<file path="src/rtl/pwm_pkg.sv">
// Shared PWM constants, scheduler state encoding and load clamp helpers.
package pwm_pkg;

  localparam int unsigned CNT_W      = 12;
  localparam int unsigned PERIOD_MAX = 999;

  typedef enum logic [1:0] {
    IDLE   = 2'd0,
    DRIVE  = 2'd1,
    SETTLE = 2'd2
  } sched_state_e;

  // True when a requested load exceeds the highest legal counter value.
  function automatic logic over_max(input logic [CNT_W-1:0] value);
    return value > CNT_W'(PERIOD_MAX);
  endfunction

  // Saturate a requested load to the legal counter range.
  function automatic logic [CNT_W-1:0] clamp_load(input logic [CNT_W-1:0] value);
    return over_max(value) ? CNT_W'(PERIOD_MAX) : value;
  endfunction

endpackage

</file>
<file path="src/rtl/pwm_rr_arbiter.sv">
// Combinational round-robin arbiter; search starts just after the last grant.
module pwm_rr_arbiter #(
  parameter int unsigned N  = 3,
  localparam int unsigned PW = (N > 1) ? $clog2(N) : 1
) (
  input  logic [N-1:0]  req,
  input  logic [PW-1:0] last,
  output logic [N-1:0]  grant,
  output logic          valid
);

  logic [PW-1:0] idx;
  logic          found;

  // Walk the requesters from last+1 around to last, taking the first one set.
  always_comb begin
    grant = '0;
    found = 1'b0;
    idx   = '0;
    for (int unsigned k = 1; k <= N; k++) begin
      idx = PW'((32'(last) + k) % N);
      if (!found && req[idx]) begin
        grant[idx] = 1'b1;
        found      = 1'b1;
      end
    end
  end

  assign valid = |req;

endmodule

</file>
<file path="src/rtl/pwm_load_scheduler.sv">
// Serialises duty/phase loads from N_CH requesters onto the shared Load bus.
module pwm_load_scheduler
  import pwm_pkg::*;
#(
  parameter int unsigned N_CH    = 3,
  parameter int unsigned EN_HOLD = 3,
  parameter int unsigned GAP     = 3
) (
  input  logic                  Clock,
  input  logic                  Reset,
  input  logic [N_CH-1:0]       Req,
  input  logic [N_CH*CNT_W-1:0] Req_value,
  output logic [N_CH-1:0]       Ack,
  output logic [CNT_W-1:0]      Load,
  output logic [N_CH-1:0]       Load_en,
  output logic                  Busy,
  output logic                  Clamped
);

  localparam int unsigned PW       = (N_CH > 1) ? $clog2(N_CH) : 1;
  localparam int unsigned HOLD_MAX = (EN_HOLD > GAP) ? EN_HOLD : GAP;
  localparam int unsigned HW       = (HOLD_MAX > 1) ? $clog2(HOLD_MAX + 1) : 1;

  sched_state_e      state, state_n;
  logic [HW-1:0]     cnt, cnt_n;
  logic [PW-1:0]     ptr, ptr_n;
  logic [N_CH-1:0]   grant;
  logic              grant_valid;
  logic [CNT_W-1:0]  sel_value;
  logic [PW-1:0]     gidx;
  logic [N_CH-1:0]   ack_n;
  logic [N_CH-1:0]   load_en_n;
  logic [CNT_W-1:0]  load_n;
  logic              clamped_n;
  logic              busy_n;

  pwm_rr_arbiter #(.N(N_CH)) u_arb (
    .req   (Req),
    .last  (ptr),
    .grant (grant),
    .valid (grant_valid)
  );

  // Pick the granted requester's value and index from the one-hot grant.
  always_comb begin
    sel_value = '0;
    gidx      = '0;
    for (int unsigned i = 0; i < N_CH; i++) begin
      if (grant[i]) begin
        sel_value = Req_value[i*CNT_W +: CNT_W];
        gidx      = PW'(i);
      end
    end
  end

  // Next-state and next-output logic for the grant/drive/settle sequence.
  always_comb begin
    state_n   = state;
    cnt_n     = cnt;
    ptr_n     = ptr;
    ack_n     = '0;
    load_n    = Load;
    load_en_n = Load_en;
    clamped_n = 1'b0;
    unique case (state)
      IDLE: begin
        if (grant_valid) begin
          ack_n     = grant;
          load_en_n = grant;
          load_n    = clamp_load(sel_value);
          clamped_n = over_max(sel_value);
          ptr_n     = gidx;
          cnt_n     = HW'(EN_HOLD - 1);
          state_n   = DRIVE;
        end
      end
      DRIVE: begin
        if (cnt == '0) begin
          load_en_n = '0;
          cnt_n     = HW'(GAP - 1);
          state_n   = SETTLE;
        end else begin
          cnt_n = cnt - HW'(1);
        end
      end
      SETTLE: begin
        if (cnt == '0) begin
          state_n = IDLE;
        end else begin
          cnt_n = cnt - HW'(1);
        end
      end
      default: begin
        load_en_n = '0;
        state_n   = IDLE;
      end
    endcase
    busy_n = (state_n != IDLE);
  end

  // State, pointer and registered outputs; reset abandons any transfer.
  always_ff @(posedge Clock) begin
    if (Reset) begin
      state   <= IDLE;
      cnt     <= '0;
      ptr     <= PW'(N_CH - 1);
      Ack     <= '0;
      Load    <= '0;
      Load_en <= '0;
      Busy    <= 1'b0;
      Clamped <= 1'b0;
    end else begin
      state   <= state_n;
      cnt     <= cnt_n;
      ptr     <= ptr_n;
      Ack     <= ack_n;
      Load    <= load_n;
      Load_en <= load_en_n;
      Busy    <= busy_n;
      Clamped <= clamped_n;
    end
  end

endmodule

</file>
<file path="config.mk">
export PLATFORM = ihp-sg13g2
export DESIGN_NAME = pwm_load_scheduler
export DESIGN_NICKNAME = d
export VERILOG_FILES = /design/src/rtl/pwm_pkg.sv /design/src/rtl/pwm_rr_arbiter.sv /design/src/rtl/pwm_load_scheduler.sv
export SDC_FILE = /design/constraint.sdc
export NUM_CORES = 1
export LEC_CHECK = 0
export BUFFER_PORTS_ARGS = -buffer_cell sg13g2_buf_2
export CORE_MARGIN = 20
export CORE_UTILIZATION = 53
export DETAILED_ROUTE_END_ITERATION = 16
export PLACE_DENSITY = 0.84
export SYNTH_ARGS = -nofsm -noshare
export SYNTH_HDL_FRONTEND = slang
export SYNTH_SLANG_ARGS = --single-unit
</file>
<file path="constraint.sdc">
create_clock -name Clock -period 3.53 [get_ports Clock]
set_clock_uncertainty 0.05 [all_clocks]
set_input_delay 0.1765 -clock Clock [delete_from_list [all_inputs] [get_ports Clock]]
set_output_delay 0.1765 -clock Clock [all_outputs]
set_load 0.01 [all_outputs]
</file>
<file path="ihp-sg13g2_excerpts/config.mk">
# Excerpt of ihp-sg13g2/config.mk
# A value set with ?= is a default, which the design's own settings replace.
export DONT_USE_CELLS += \
sg13g2_lgcp_1 \
sg13g2_sighold \
sg13g2_slgcp_1 \
sg13g2_dfrbp_2
export MIN_ROUTING_LAYER    ?= Metal2
export MAX_ROUTING_LAYER    ?= Metal5
</file>
<file path="ihp-sg13g2_excerpts/tech.lef">
# Excerpt of ihp-sg13g2/lef/sg13g2_tech.lef
LAYER Metal1
  TYPE ROUTING ;
  DIRECTION HORIZONTAL ;
  PITCH 0.42 ;
  WIDTH 0.16 ;
END Metal1
LAYER Metal2
  TYPE ROUTING ;
  DIRECTION VERTICAL ;
  PITCH 0.48 ;
  WIDTH 0.20 ;
END Metal2
LAYER Metal3
  TYPE ROUTING ;
  DIRECTION HORIZONTAL ;
  PITCH 0.42 ;
  WIDTH 0.20 ;
END Metal3
LAYER Metal4
  TYPE ROUTING ;
  DIRECTION VERTICAL ;
  PITCH 0.48 ;
  WIDTH 0.20 ;
END Metal4
LAYER Metal5
  TYPE ROUTING ;
  DIRECTION HORIZONTAL ;
  PITCH 0.42 ;
  WIDTH 0.20 ;
END Metal5
# Excerpt of ihp-sg13g2/lef/sg13g2_stdcell.lef
SITE CoreSite
  CLASS CORE ;
  SIZE 0.48 BY 3.78 ;
END CoreSite
</file>
<file path="ihp-sg13g2_excerpts/setRC.tcl">
# Excerpt of ihp-sg13g2/setRC.tcl
# Resistance in kohm and capacitance in pF, per um of wire. Final timing uses extracted values instead.
set_layer_rc -layer Metal2 -resistance 2.53519E-03 -capacitance 1.69121E-04
set_layer_rc -layer Metal3 -resistance 1.54329E-03 -capacitance 1.82832E-04
set_layer_rc -layer Metal4 -resistance 6.31424E-04 -capacitance 1.66454E-04
set_layer_rc -layer Metal5 -resistance 6.84051E-04 -capacitance 8.57431E-05
set_wire_rc -signal -resistance 2.07259E-03 -capacitance 1.73072E-04
set_wire_rc -clock -resistance 2.48603E-03 -capacitance 1.44812E-04
</file>
<file path="ihp-sg13g2_excerpts/cells.lib">
/* Excerpt of the cell library that the flow read, with its values unchanged. It holds, for a
   selection of cell families, the type with the most total area after synthesis (run 1). Some cells
   of the worst setup path after layout (run 1) are included. Some of that path's arcs have their
   delay table, in full. Where several tables fit an arc's edges, the slowest sets its delay; tables
   that set no delay on this path are left out. Other cells, attributes and tables are omitted. */
/* ihp-sg13g2/lib/sg13g2_stdcell_typ_1p20V_25C.lib */
library (sg13g2_stdcell_typ_1p20V_25C) {
  delay_model : table_lookup;
  capacitive_load_unit (1,pf);
  leakage_power_unit : "1pW";
  time_unit : "1ns";
  voltage_unit : "1V";
  input_threshold_pct_fall : 50;
  input_threshold_pct_rise : 50;
  nom_temperature : 25;
  nom_voltage : 1.2;
  output_threshold_pct_fall : 50;
  output_threshold_pct_rise : 50;
  slew_lower_threshold_pct_fall : 20;
  slew_lower_threshold_pct_rise : 20;
  slew_upper_threshold_pct_fall : 80;
  slew_upper_threshold_pct_rise : 80;
  operating_conditions (sg13g2_stdcell_typ_1p20V_25C) {
    process : 1;
    temperature : 25;
    voltage : 1.2;
  }
  lu_table_template (TIMING_DELAY_7x7ds1) {
    variable_1 : input_net_transition;
    variable_2 : total_output_net_capacitance;
  }
  cell (sg13g2_a221oi_1) {
    area : 14.5152;
    pin (Y) {
      direction : "output";
      function : "!((A1*A2)+(B1*B2)+C1)";
      timing () {
        related_pin : "B1";
        timing_sense : negative_unate;
        timing_type : combinational;
        when : "(A1 * !A2 * B2 * !C1)";
        cell_rise (TIMING_DELAY_7x7ds1) {
          index_1 ("0.0186, 0.0966, 0.174, 0.3294, 0.6408, 1.263, 2.5074");
          index_2 ("0.001, 0.0234, 0.039, 0.0648, 0.108, 0.18, 0.3");
          values ( \
            "0.0954356, 0.296232, 0.433787, 0.660945, 1.04095, 1.67418, 2.72955", \
            "0.122105, 0.32595, 0.464102, 0.691878, 1.0722, 1.70558, 2.76193", \
            "0.141586, 0.351917, 0.490416, 0.718543, 1.0994, 1.73289, 2.78956", \
            "0.169938, 0.40228, 0.54362, 0.772564, 1.15366, 1.78748, 2.84372", \
            "0.207464, 0.48954, 0.64349, 0.881386, 1.26593, 1.90095, 2.95675", \
            "0.254606, 0.618826, 0.801697, 1.06937, 1.4767, 2.12261, 3.17955", \
            "0.323366, 0.80188, 1.03714, 1.36095, 1.83484, 2.5348, 3.6255" \
          );
        }
      }
    }
    pin (A1) {
      direction : "input";
      capacitance : 0.00296655;
    }
    pin (A2) {
      direction : "input";
      capacitance : 0.00300247;
    }
    pin (B1) {
      direction : "input";
      capacitance : 0.00292453;
    }
    pin (B2) {
      direction : "input";
      capacitance : 0.00302059;
    }
    pin (C1) {
      direction : "input";
      capacitance : 0.0028559;
    }
  }
  cell (sg13g2_dfrbpq_1) {
    area : 48.9888;
    cell_leakage_power : 510.516;
    pin (Q) {
      direction : "output";
      function : "IQ";
      timing () {
        related_pin : "CLK";
        timing_sense : non_unate;
        timing_type : rising_edge;
        cell_fall (TIMING_DELAY_7x7ds1) {
          index_1 ("0.0186, 0.0966, 0.174, 0.3294, 0.6408, 1.263, 2.5074");
          index_2 ("0.001, 0.0234, 0.039, 0.0648, 0.108, 0.18, 0.3");
          values ( \
            "0.154285, 0.209118, 0.243731, 0.300859, 0.396453, 0.555453, 0.820278", \
            "0.191894, 0.246853, 0.281603, 0.338701, 0.434144, 0.593605, 0.857955", \
            "0.217177, 0.272107, 0.306819, 0.363899, 0.459339, 0.618299, 0.883161", \
            "0.253708, 0.308658, 0.343414, 0.400468, 0.495945, 0.654813, 0.919667", \
            "0.304544, 0.359502, 0.394272, 0.451322, 0.546755, 0.705678, 0.97054", \
            "0.373717, 0.428682, 0.463415, 0.520528, 0.615938, 0.774976, 1.03977", \
            "0.460282, 0.51517, 0.549932, 0.607023, 0.702482, 0.861511, 1.12629" \
          );
        }
      }
    }
    pin (CLK) {
      direction : "input";
      capacitance : 0.00276968;
    }
    pin (D) {
      direction : "input";
      capacitance : 0.00141962;
    }
    pin (RESET_B) {
      direction : "input";
      capacitance : 0.00508666;
    }
    ff (IQ,IQN) {
      clear : "RESET_B'";
      clocked_on : "CLK";
      next_state : "D";
    }
  }
  cell (sg13g2_nor3_1) {
    area : 9.072;
    cell_leakage_power : 95.0841;
    pin (Y) {
      direction : "output";
      function : "!(A+B+C)";
    }
    pin (A) {
      direction : "input";
      capacitance : 0.00301098;
    }
    pin (B) {
      direction : "input";
      capacitance : 0.00302226;
    }
    pin (C) {
      direction : "input";
      capacitance : 0.00289876;
    }
  }
  cell (sg13g2_o21ai_1) {
    area : 9.072;
    cell_leakage_power : 126.64;
    pin (Y) {
      direction : "output";
      function : "!((A1+A2)*B1)";
    }
    pin (A1) {
      direction : "input";
      capacitance : 0.00337155;
    }
    pin (A2) {
      direction : "input";
      capacitance : 0.0033406;
    }
    pin (B1) {
      direction : "input";
      capacitance : 0.00320963;
    }
  }
}
</file>
* Use of the excerpt's cells after synthesis (run 1)
** Cells by type
- dfrbpq_1 :: number 24, area 1175.7 µm²
- o21ai_1 :: number 17, area 154.2 µm²
- nor3_1 :: number 16, area 145.2 µm²
- a221oi_1 :: number 5, area 72.6 µm²
- types not in the excerpt (25) :: number 105, area 939.4 µm²
- all cells :: number 167, area 2487.1 µm²

* Worst setup path after layout (run 1), arc by arc
Extracted parasitics: loads include the wires, and delays are computed at the effective capacitance, not at the whole load.
** Start of the path
- Path type :: reg2reg
- Clock arrival at the launching flip-flop :: 0.1947 ns
** Arcs
- dfrbpq_1 :: timing arc CLK->Q, edges rise->fall, wire delay to the input 0.0000 ns, input transition 0.0690 ns, load capacitance 0.0192 pF, cell delay 0.2231 ns, output arrival 0.4178 ns
- nor2b_1 :: timing arc B_N->Y, edges fall->fall, wire delay to the input 0.0003 ns, input transition 0.0668 ns, load capacitance 0.0105 pF, cell delay 0.1027 ns, output arrival 0.5207 ns
- a221oi_1 :: timing arc A2->Y, edges fall->rise, wire delay to the input 0.0001 ns, input transition 0.0551 ns, load capacitance 0.0133 pF, cell delay 0.2423 ns, output arrival 0.7631 ns
- buf_1 :: timing arc A->X, edges rise->rise, wire delay to the input 0.0001 ns, input transition 0.2254 ns, load capacitance 0.0334 pF, cell delay 0.2089 ns, output arrival 0.9722 ns
- a22oi_1 :: timing arc A2->Y, edges rise->fall, wire delay to the input 0.0004 ns, input transition 0.1423 ns, load capacitance 0.0066 pF, cell delay 0.1179 ns, output arrival 1.0904 ns
- o21ai_1 :: timing arc B1->Y, edges fall->rise, wire delay to the input 0.0001 ns, input transition 0.0975 ns, load capacitance 0.0097 pF, cell delay 0.0881 ns, output arrival 1.1786 ns
- nand2_1 :: timing arc B->Y, edges rise->fall, wire delay to the input 0.0001 ns, input transition 0.1324 ns, load capacitance 0.0094 pF, cell delay 0.1088 ns, output arrival 1.2874 ns
- or4_1 :: timing arc A->X, edges fall->fall, wire delay to the input 0.0001 ns, input transition 0.0854 ns, load capacitance 0.0170 pF, cell delay 0.2707 ns, output arrival 1.5583 ns
- a221oi_1 :: timing arc B1->Y, edges fall->rise, wire delay to the input 0.0002 ns, input transition 0.0888 ns, load capacitance 0.0028 pF, cell delay 0.1357 ns, output arrival 1.6942 ns
** End of the path
- Data arrival time :: 1.6942 ns
- Data required time :: 3.5354 ns
- Setup slack :: 1.8412 ns

==> flow_summary.yaml, run 1 <==
sta:
  final.min_clock_period_ns: 1.689
  setup_tns_ns: 0
  fmax_mhz: 592.2
  worst_pin_slew_ns: 0.2942
  final_hold_viol_count: 0
  setup_viol: 0
  setup_ws_ns: 1.841
  drv_fanout: 0
  relSlewSlack: 0.8827
  report.final.slew_viol_count: 0
  post-route-period-util: 0.4784
  worst_hold_slack_ns: 0.09680
  rsz0062_at_grt: "false"
clock_network:
  path_clk_slew_ns: 0.07
  cts_root_buffer: "buf_2"
  cts_tree: "built"
  cts_setup_buffers: 0
  ctsLongestPathBuffers: 2
  cts.sinks: 24
  htree_levels: 2
  cts-resized-gates: 0
  numCtsBuffers: 5
  clk_latency_ns: 0.19
  cts_hold_buf: 0
logic_synthesis:
  yosysMostFrequentCell: "dfrbpq_1"
  synth_common_cells: "dfrbpq_1, nor2_1, inv_1, o21ai_1, nor3_1"
  synth.avg_cell_area_um2: 14.90
  synth.area.top_cells: "dfrbpq_1, o21ai_1, nor3_1"
  synth-seq-cells: 24
  yosysSeqAreaShare: 0.4727
  synth_area_um2: 2488
  synth_top_area_frac: 0.4727
  synth_cell_types: 29
  syn_inst: 167
  synthFlopType: "dfrbpq_1"
  ys_warn_count: 1
  yosysTopAreaCell: "dfrbpq_1"
critical_path:
  worstPathMaxFanout: 8
  ff2ff_setup_slack_ns: 1.84
  crit_start: "ptr[0]"
  worstSetupEndpoint: "Load[0]"
  rr_endpoint: "Load[0]"
  worstSetupPathType: "reg -> reg"
  r2r-start: "ptr[0]"
  r2r_cells: 8
  arrival_ns: 1.69
  critPathLaunchType: "flip-flop"
  cp.required_ns: 3.54
  critPathCaptureType: "flip-flop"
pwr:
  power.internal_mw: 0.4964
  power.density_nw_per_um2: 201.9
  share_seq_of_total_power: 0.651
  clockPowerShare: 0.124
  pwr-share-comb: 0.225
  ir_worst_vdd_mv: 4.547
  switching_power_mw: 0.1495
  p_leak_nw: 90.34
  netSwitchingFraction: 0.2314
final_layout:
  num-nets-final: 295
  area_growth_pct: 28.59
  n_antenna_cell: 0
  final_cells: 252
  drive_gt1_frac: 0.2659
  final_util: 0.7303
  n_fill_cell: 214
floorplan:
  io_pins: 61
  die_h_um: 108.5
  num_rows: 17
  core_area_um2: 4380
  tapCellCount: 0
  dieArea_um2: 11770
  die_w_um: 108.5
  start_util: 0.5679
route:
  wl_mm: 6.037
  drc: 0
  wl_metal2_mm: 3.318
  postRouteAntennaNets: 0
  wl_per_cell_um: 23.96
  drt_iter0_markers: 151
  via_per_inst: 5.718
  wl_metal3_mm: 2.368
  first_pass_iters: 4
  vias: 1441
  wl_metal4_um: 350
global_routing:
  grt_pass1_wl_mm: 9.475
  grt_pass1_vias: 1437
  grt_max_degree: 9
  grt_usage: 0.07261
  antenna_found_initial: 0
  grt_overflow_total: 0
hold_path:
  min_path_cells: 2
  worstHoldPathType: "in -> reg"
placement:
  io_buffers: 58
  dp.cells: 247
  hpwlAfterDp_mm: 5.239
  pre_cts_ws_ns: 1.792
  routabilityCongestion: 0.5566
status:
  status: "finished, final reports clean"
job:
  maxCapViolCount: 0
-- kinds of logic after synthesis --
logic type,share of synthesized area
buffers and inverters,0.07441
AOI/OAI and AO/OA,0.1961
and+or+nand+nor,0.2437
other,0.005836
DFF,0.4727
muxes,0.007295
-- state kept, by name (all words and copies together), names as in the netlist --
signal	flops
ptr	2
Busy	1
cnt	2
state	2
Ack	3
Load	10
Clamped	1
Load_en	3
-- power by group through the flow --
| stage | registers, mW | clock network (mW) | logic (mW) |
|---|---|---|---|
| after CTS | 0.421 | 0.0826 | 0.144 |
| after floorplan | 0.428 | 0 | 0.0862 |
| after global placement | 0.426 | 0 | 0.139 |
| after detailed placement | 0.428 | 0 | 0.144 |
| after global routing | 0.422 | 0.0931 | 0.162 |
| final | 0.421 | 0.0802 | 0.145 |
-- cell usage in the layout, fill, tap and decap left out, types with 2 or more instances in the layout --
| master | synthesis | layout |
|---|---|---|
| tiehi | 1 | 24 |
| tielo | 1 | 2 |
| buf_2 | 2 | 63 |
| nor3_1 | 16 | 16 |
| nand2_2 | 2 | 2 |
| a221oi_1 | 5 | 5 |
| a21o_1 | 2 | 2 |
| nand3b_1 | 2 | 2 |
| a21oi_1 | 10 | 10 |
| and3_1 | 5 | 5 |
| a22oi_1 | 12 | 12 |
| nand2b_1 | 7 | 7 |
| dfrbpq_1 | 24 | 24 |
| o21ai_1 | 17 | 17 |
| buf_1 | 7 | 8 |
| nor2b_1 | 3 | 3 |
| inv_1 | 17 | 17 |
| nor2_1 | 18 | 18 |
| nand2_1 | 5 | 5 |
| nand3_1 | 2 | 2 |
-- layout make-up --
type / instances / area [um2] / share of cell area
Timing Repair Buffer: 66 / 584.2 / 0.1826
Sequential cell: 24 / 1176 / 0.3676
Clock buffer: 5 / 45.36 / 0.01418
Multi-Input combinational cell: 114 / 1112 / 0.3477
Inverter: 17 / 92.53 / 0.02893
Tie cell: 26 / 188.7 / 0.05899
-- worst min path at each step --
stage / from / endpoint / slack, ns
2_1_floorplan: Req[2] / Ack[2] / 0.23
3_3_place_gp: Load[3] / Load[3] / 0.24
3_5_place_dp: Load[4] / Load[4] / 0.25
4_1_cts: Reset / Load[6] / 0.09
5_1_grt: Reset / Load[6] / 0.10
6_report: Reset / Load[7] / 0.1
-- worst max-delay path: stages, from the launching register on --
cell      delay [ns]
dfrbpq_1        0.22
nor2b_1         0.10
a221oi_1        0.24
buf_1           0.21
a22oi_1         0.12
o21ai_1         0.09
nand2_1         0.11
or4_1           0.27
a221oi_1        0.14
-- per-stage QoR --
step                      area, um2  power (mW)
after global routing           3199      0.6770
after detailed placement       3153      0.5713
after floorplan                2662      0.5141
final                          3199      0.6460
after CTS                      3199      0.6479
after global placement         3153      0.5645
-- metal layers --
layer | up-vias | part of all wire | track usage
Metal1 | 742 | - | -
Metal2 | 641 | 0.55 | 0.2031
Metal3 | 58 | 0.39 | 0.1013
Metal4 | 0 | 0.058 | 0
Metal5 | - | 0 | 0
(Power assumes the default switching activity.)
==> run 2, diff against run 1 <==
Settings changed: ABC_AREA set to 1, CORE_UTILIZATION 53 to 50, PLACE_DENSITY 0.84 to 0.79.
Clock period 3.53 ns to 1.6 ns, I/O delays scaled along.
==> run 2 against run 1 <==
Effect of this change: sequential power rose by 150%; combinational power rose to 6.0 times the previous value; clock power rose to 3.0 times the previous value; largest cell class is now multi-input gates; global-route usage fell by 0.47 points; cell count rose by 18%; flip-flop and latch count did not move; area after synthesis rose by 7.1%; critical endpoint is now Load[1]; hold slack got worse by 0.019 ns; design area rose by 12%.
==> flow_summary.yaml, run 2 <==
clock_network:
  numCtsBuffers: 5
  path_clk_slew_ns: 0.05
  htree_levels: 2
  cts_tree: "built"
  clk_latency_ns: 0.19
  cts_root_buffer: "buf_4"
  ctsLongestPathBuffers: 2
  cts.sinks: 24
global_routing:
  grt_max_degree: 9
  antenna_found_initial: 0
  grt_overflow_total: 0
  grt_usage: 0.06787
  grt_pass1_vias: 1508
  grt_pass1_wl_mm: 9.460
final_layout:
  mostFrequentLayoutCell: "buf_2"
  largest_reg_flops: 10
  n_fill_cell: 250
  top_register: "Load"
  n_antenna_cell: 0
  multi_input_area_um2: 1266
  stdcell_area_um2: 3591
  final_cell_mix: "buf_2, nand2_1, tiehi"
  seq_area_um2: 1179
  area_growth_pct: 34.81
  reg_top3: "Load: 10 flops, Ack: 3 flops, Load_en: 3 flops"
  drive_gt1_frac: 0.3087
  num-nets-final: 341
  final_util: 0.7281
hold_path:
  worstHoldPathType: "in -> reg"
  hp-start: "Req_value[12]"
  whs_endpoint: "Load[0]"
  min_path_cells: 3
logic_synthesis:
  syn_inst: 194
  synth.area.top_cells: "dfrbpq_1, nand2_1, nand3_1"
  synth.avg_cell_area_um2: 13.73
  synthFlopType: "dfrbpq_1"
  synth_cell_types: 26
  synth_area_um2: 2664
  synth_top_area_frac: 0.4414
  synth_common_cells: "nand2_1, dfrbpq_1, nor2_1"
  yosysTopAreaCell: "dfrbpq_1"
  yosysMostFrequentCell: "nand2_1"
  yosysSeqAreaShare: 0.4414
  synth-seq-cells: 24
  ys_warn_count: 1
sta:
  setup_viol: 0
  report.final.slew_viol_count: 0
  setup_tns_ns: 0
  final_hold_viol_count: 0
  worst_pin_slew_ns: 0.1865
  final.min_clock_period_ns: 1.576
  drv_fanout: 0
  fmax_mhz: 634.6
  relSlewSlack: 0.9256
  rsz0062_at_grt: "true"
  post-route-period-util: 0.9848
floorplan:
  start_util: 0.5401
  dieArea_um2: 12770
  core_area_um2: 4932
  num_rows: 18
  io_pins: 61
  die_w_um: 113.0
  die_h_um: 113.0
  tapCellCount: 0
route:
  postRouteAntennaNets: 0
  wl_mm: 6.166
  wl_per_cell_um: 20.69
  drc: 0
  via_per_inst: 4.970
  drt_iter0_markers: 70
  vias: 1481
  first_pass_iters: 4
placement:
  io_buffers: 58
  hpwlAfterDp_mm: 5.053
  routabilityCongestion: 0.5733
  place_area_um2: 3362
pwr:
  p_leak_nw: 104.1
  power.density_nw_per_um2: 602.4
  ir_worst_vdd_mv: 6.324
  p_total_mw: 2.163
critical_path:
  r2r_cells: 14
  worstPathMaxFanout: 7
  ff2ff_setup_slack_ns: 0.02
  critPathCaptureType: "flip-flop"
  arrival_ns: 1.59
  cp.required_ns: 1.62
  critPathLaunchType: "flip-flop"
  rr_endpoint: "Load[1]"
  r2r-start: "ptr[1]"
  worstSetupPathType: "reg -> reg"
status:
  status: "finished, final reports clean"
job:
  maxCapViolCount: 0
run 2: changes by cell type in the layout (fill, tap and decap cells not counted), moves of 11 or more:
cell | before | now
a22oi_1 | 12 | 1
nor3_1 | 16 | 2
nand2_1 | 5 | 41
buf_1 | 8 | 20
nand3_1 | 2 | 19
run 2: layout make-up:
cell class              instances  share of cell area
clock buffers                   5             0.02021
inverters                      19             0.02981
flip-flops and latches         24              0.3284
multi-input cells             140              0.3527
tie cells                      26             0.05255
repair buffers                 84              0.2163
run 2: logic make-up after synthesis:
| family | count (synthesis) | synth area share |
|---|---|---|
| AOI/OAI and AO/OA | 36 | 0.1376 |
| xor gates and xnor gates | 2 | 0.01090 |
| DFF | 24 | 0.4414 |
| buffers and inverters | 28 | 0.08924 |
| other | 2 | 0.005450 |
| and+or+nand+nor | 102 | 0.3154 |
run 2: worst max path at each step:
stage,from,to
finish,ptr[1],Load[1]
CTS,ptr[0],Load[3]
global route,ptr[1],Load[4]
detailed placement,ptr[1],Load[3]
floorplan,ptr[0],Load[3]
global placement,ptr[0],Load[1]
run 2: routing by layer:
| metal | GRT usage | wire (um) | vias up |
|---|---|---|---|
| Metal5 | 0 | 0 | - |
| Metal3 | 0.09971 | 2425 | 27 |
| Metal1 | - | - | 829 |
| Metal4 | 0 | 126 | 0 |
| Metal2 | 0.1825 | 3614 | 625 |
run 2: repair_timing:
| action | CTS | global route |
|---|---|---|
| setup buffers | 0 | 14 |
| pin swaps | 0 | 12 |
| hold buffers | 1 | 0 |
| endpoints found under the setup margin | 7 | 11 |
| hold endpoints to repair | 2 | 0 |
| resized for setup | 2 | 7 |
run 2: report_power, final:
part | total [mW] | internal [mW] | switching, mW
Combinational | 0.874 | 0.392 | 0.482
Sequential | 1.05 | 0.994 | 0.0549
Clock | 0.239 | 0.115 | 0.124
Total | 2.16 | 1.50 | 0.661
run 2: stage by stage:
step | setup slack [ns] | hold WS, ns | cells
finish | 0.02430 | 0.07748 | 298
global route | -0.1027 | 0.07908 | 298
CTS | 0.003141 | 0.07207 | 284
detailed placement | -0.04281 | 0.2002 | 278
global placement | 0.003479 | 0.1980 | 278
floorplan | 0.1906 | 0.1747 | 218
run 2: worst max-delay path, stage by stage, from the launching register on:
cell and delay [ns]:
dfrbpq_2 0.25, xor2_1 0.18, buf_1 0.10, nor2_1 0.03, nor2_1 0.07, nor2_2 0.05
nand3_1 0.05, nand2_2 0.08, buf_1 0.08, nand2_1 0.03, nand3_1 0.11, nor2_1 0.10
nor2_2 0.05, a21oi_2 0.13, a21oi_2 0.09
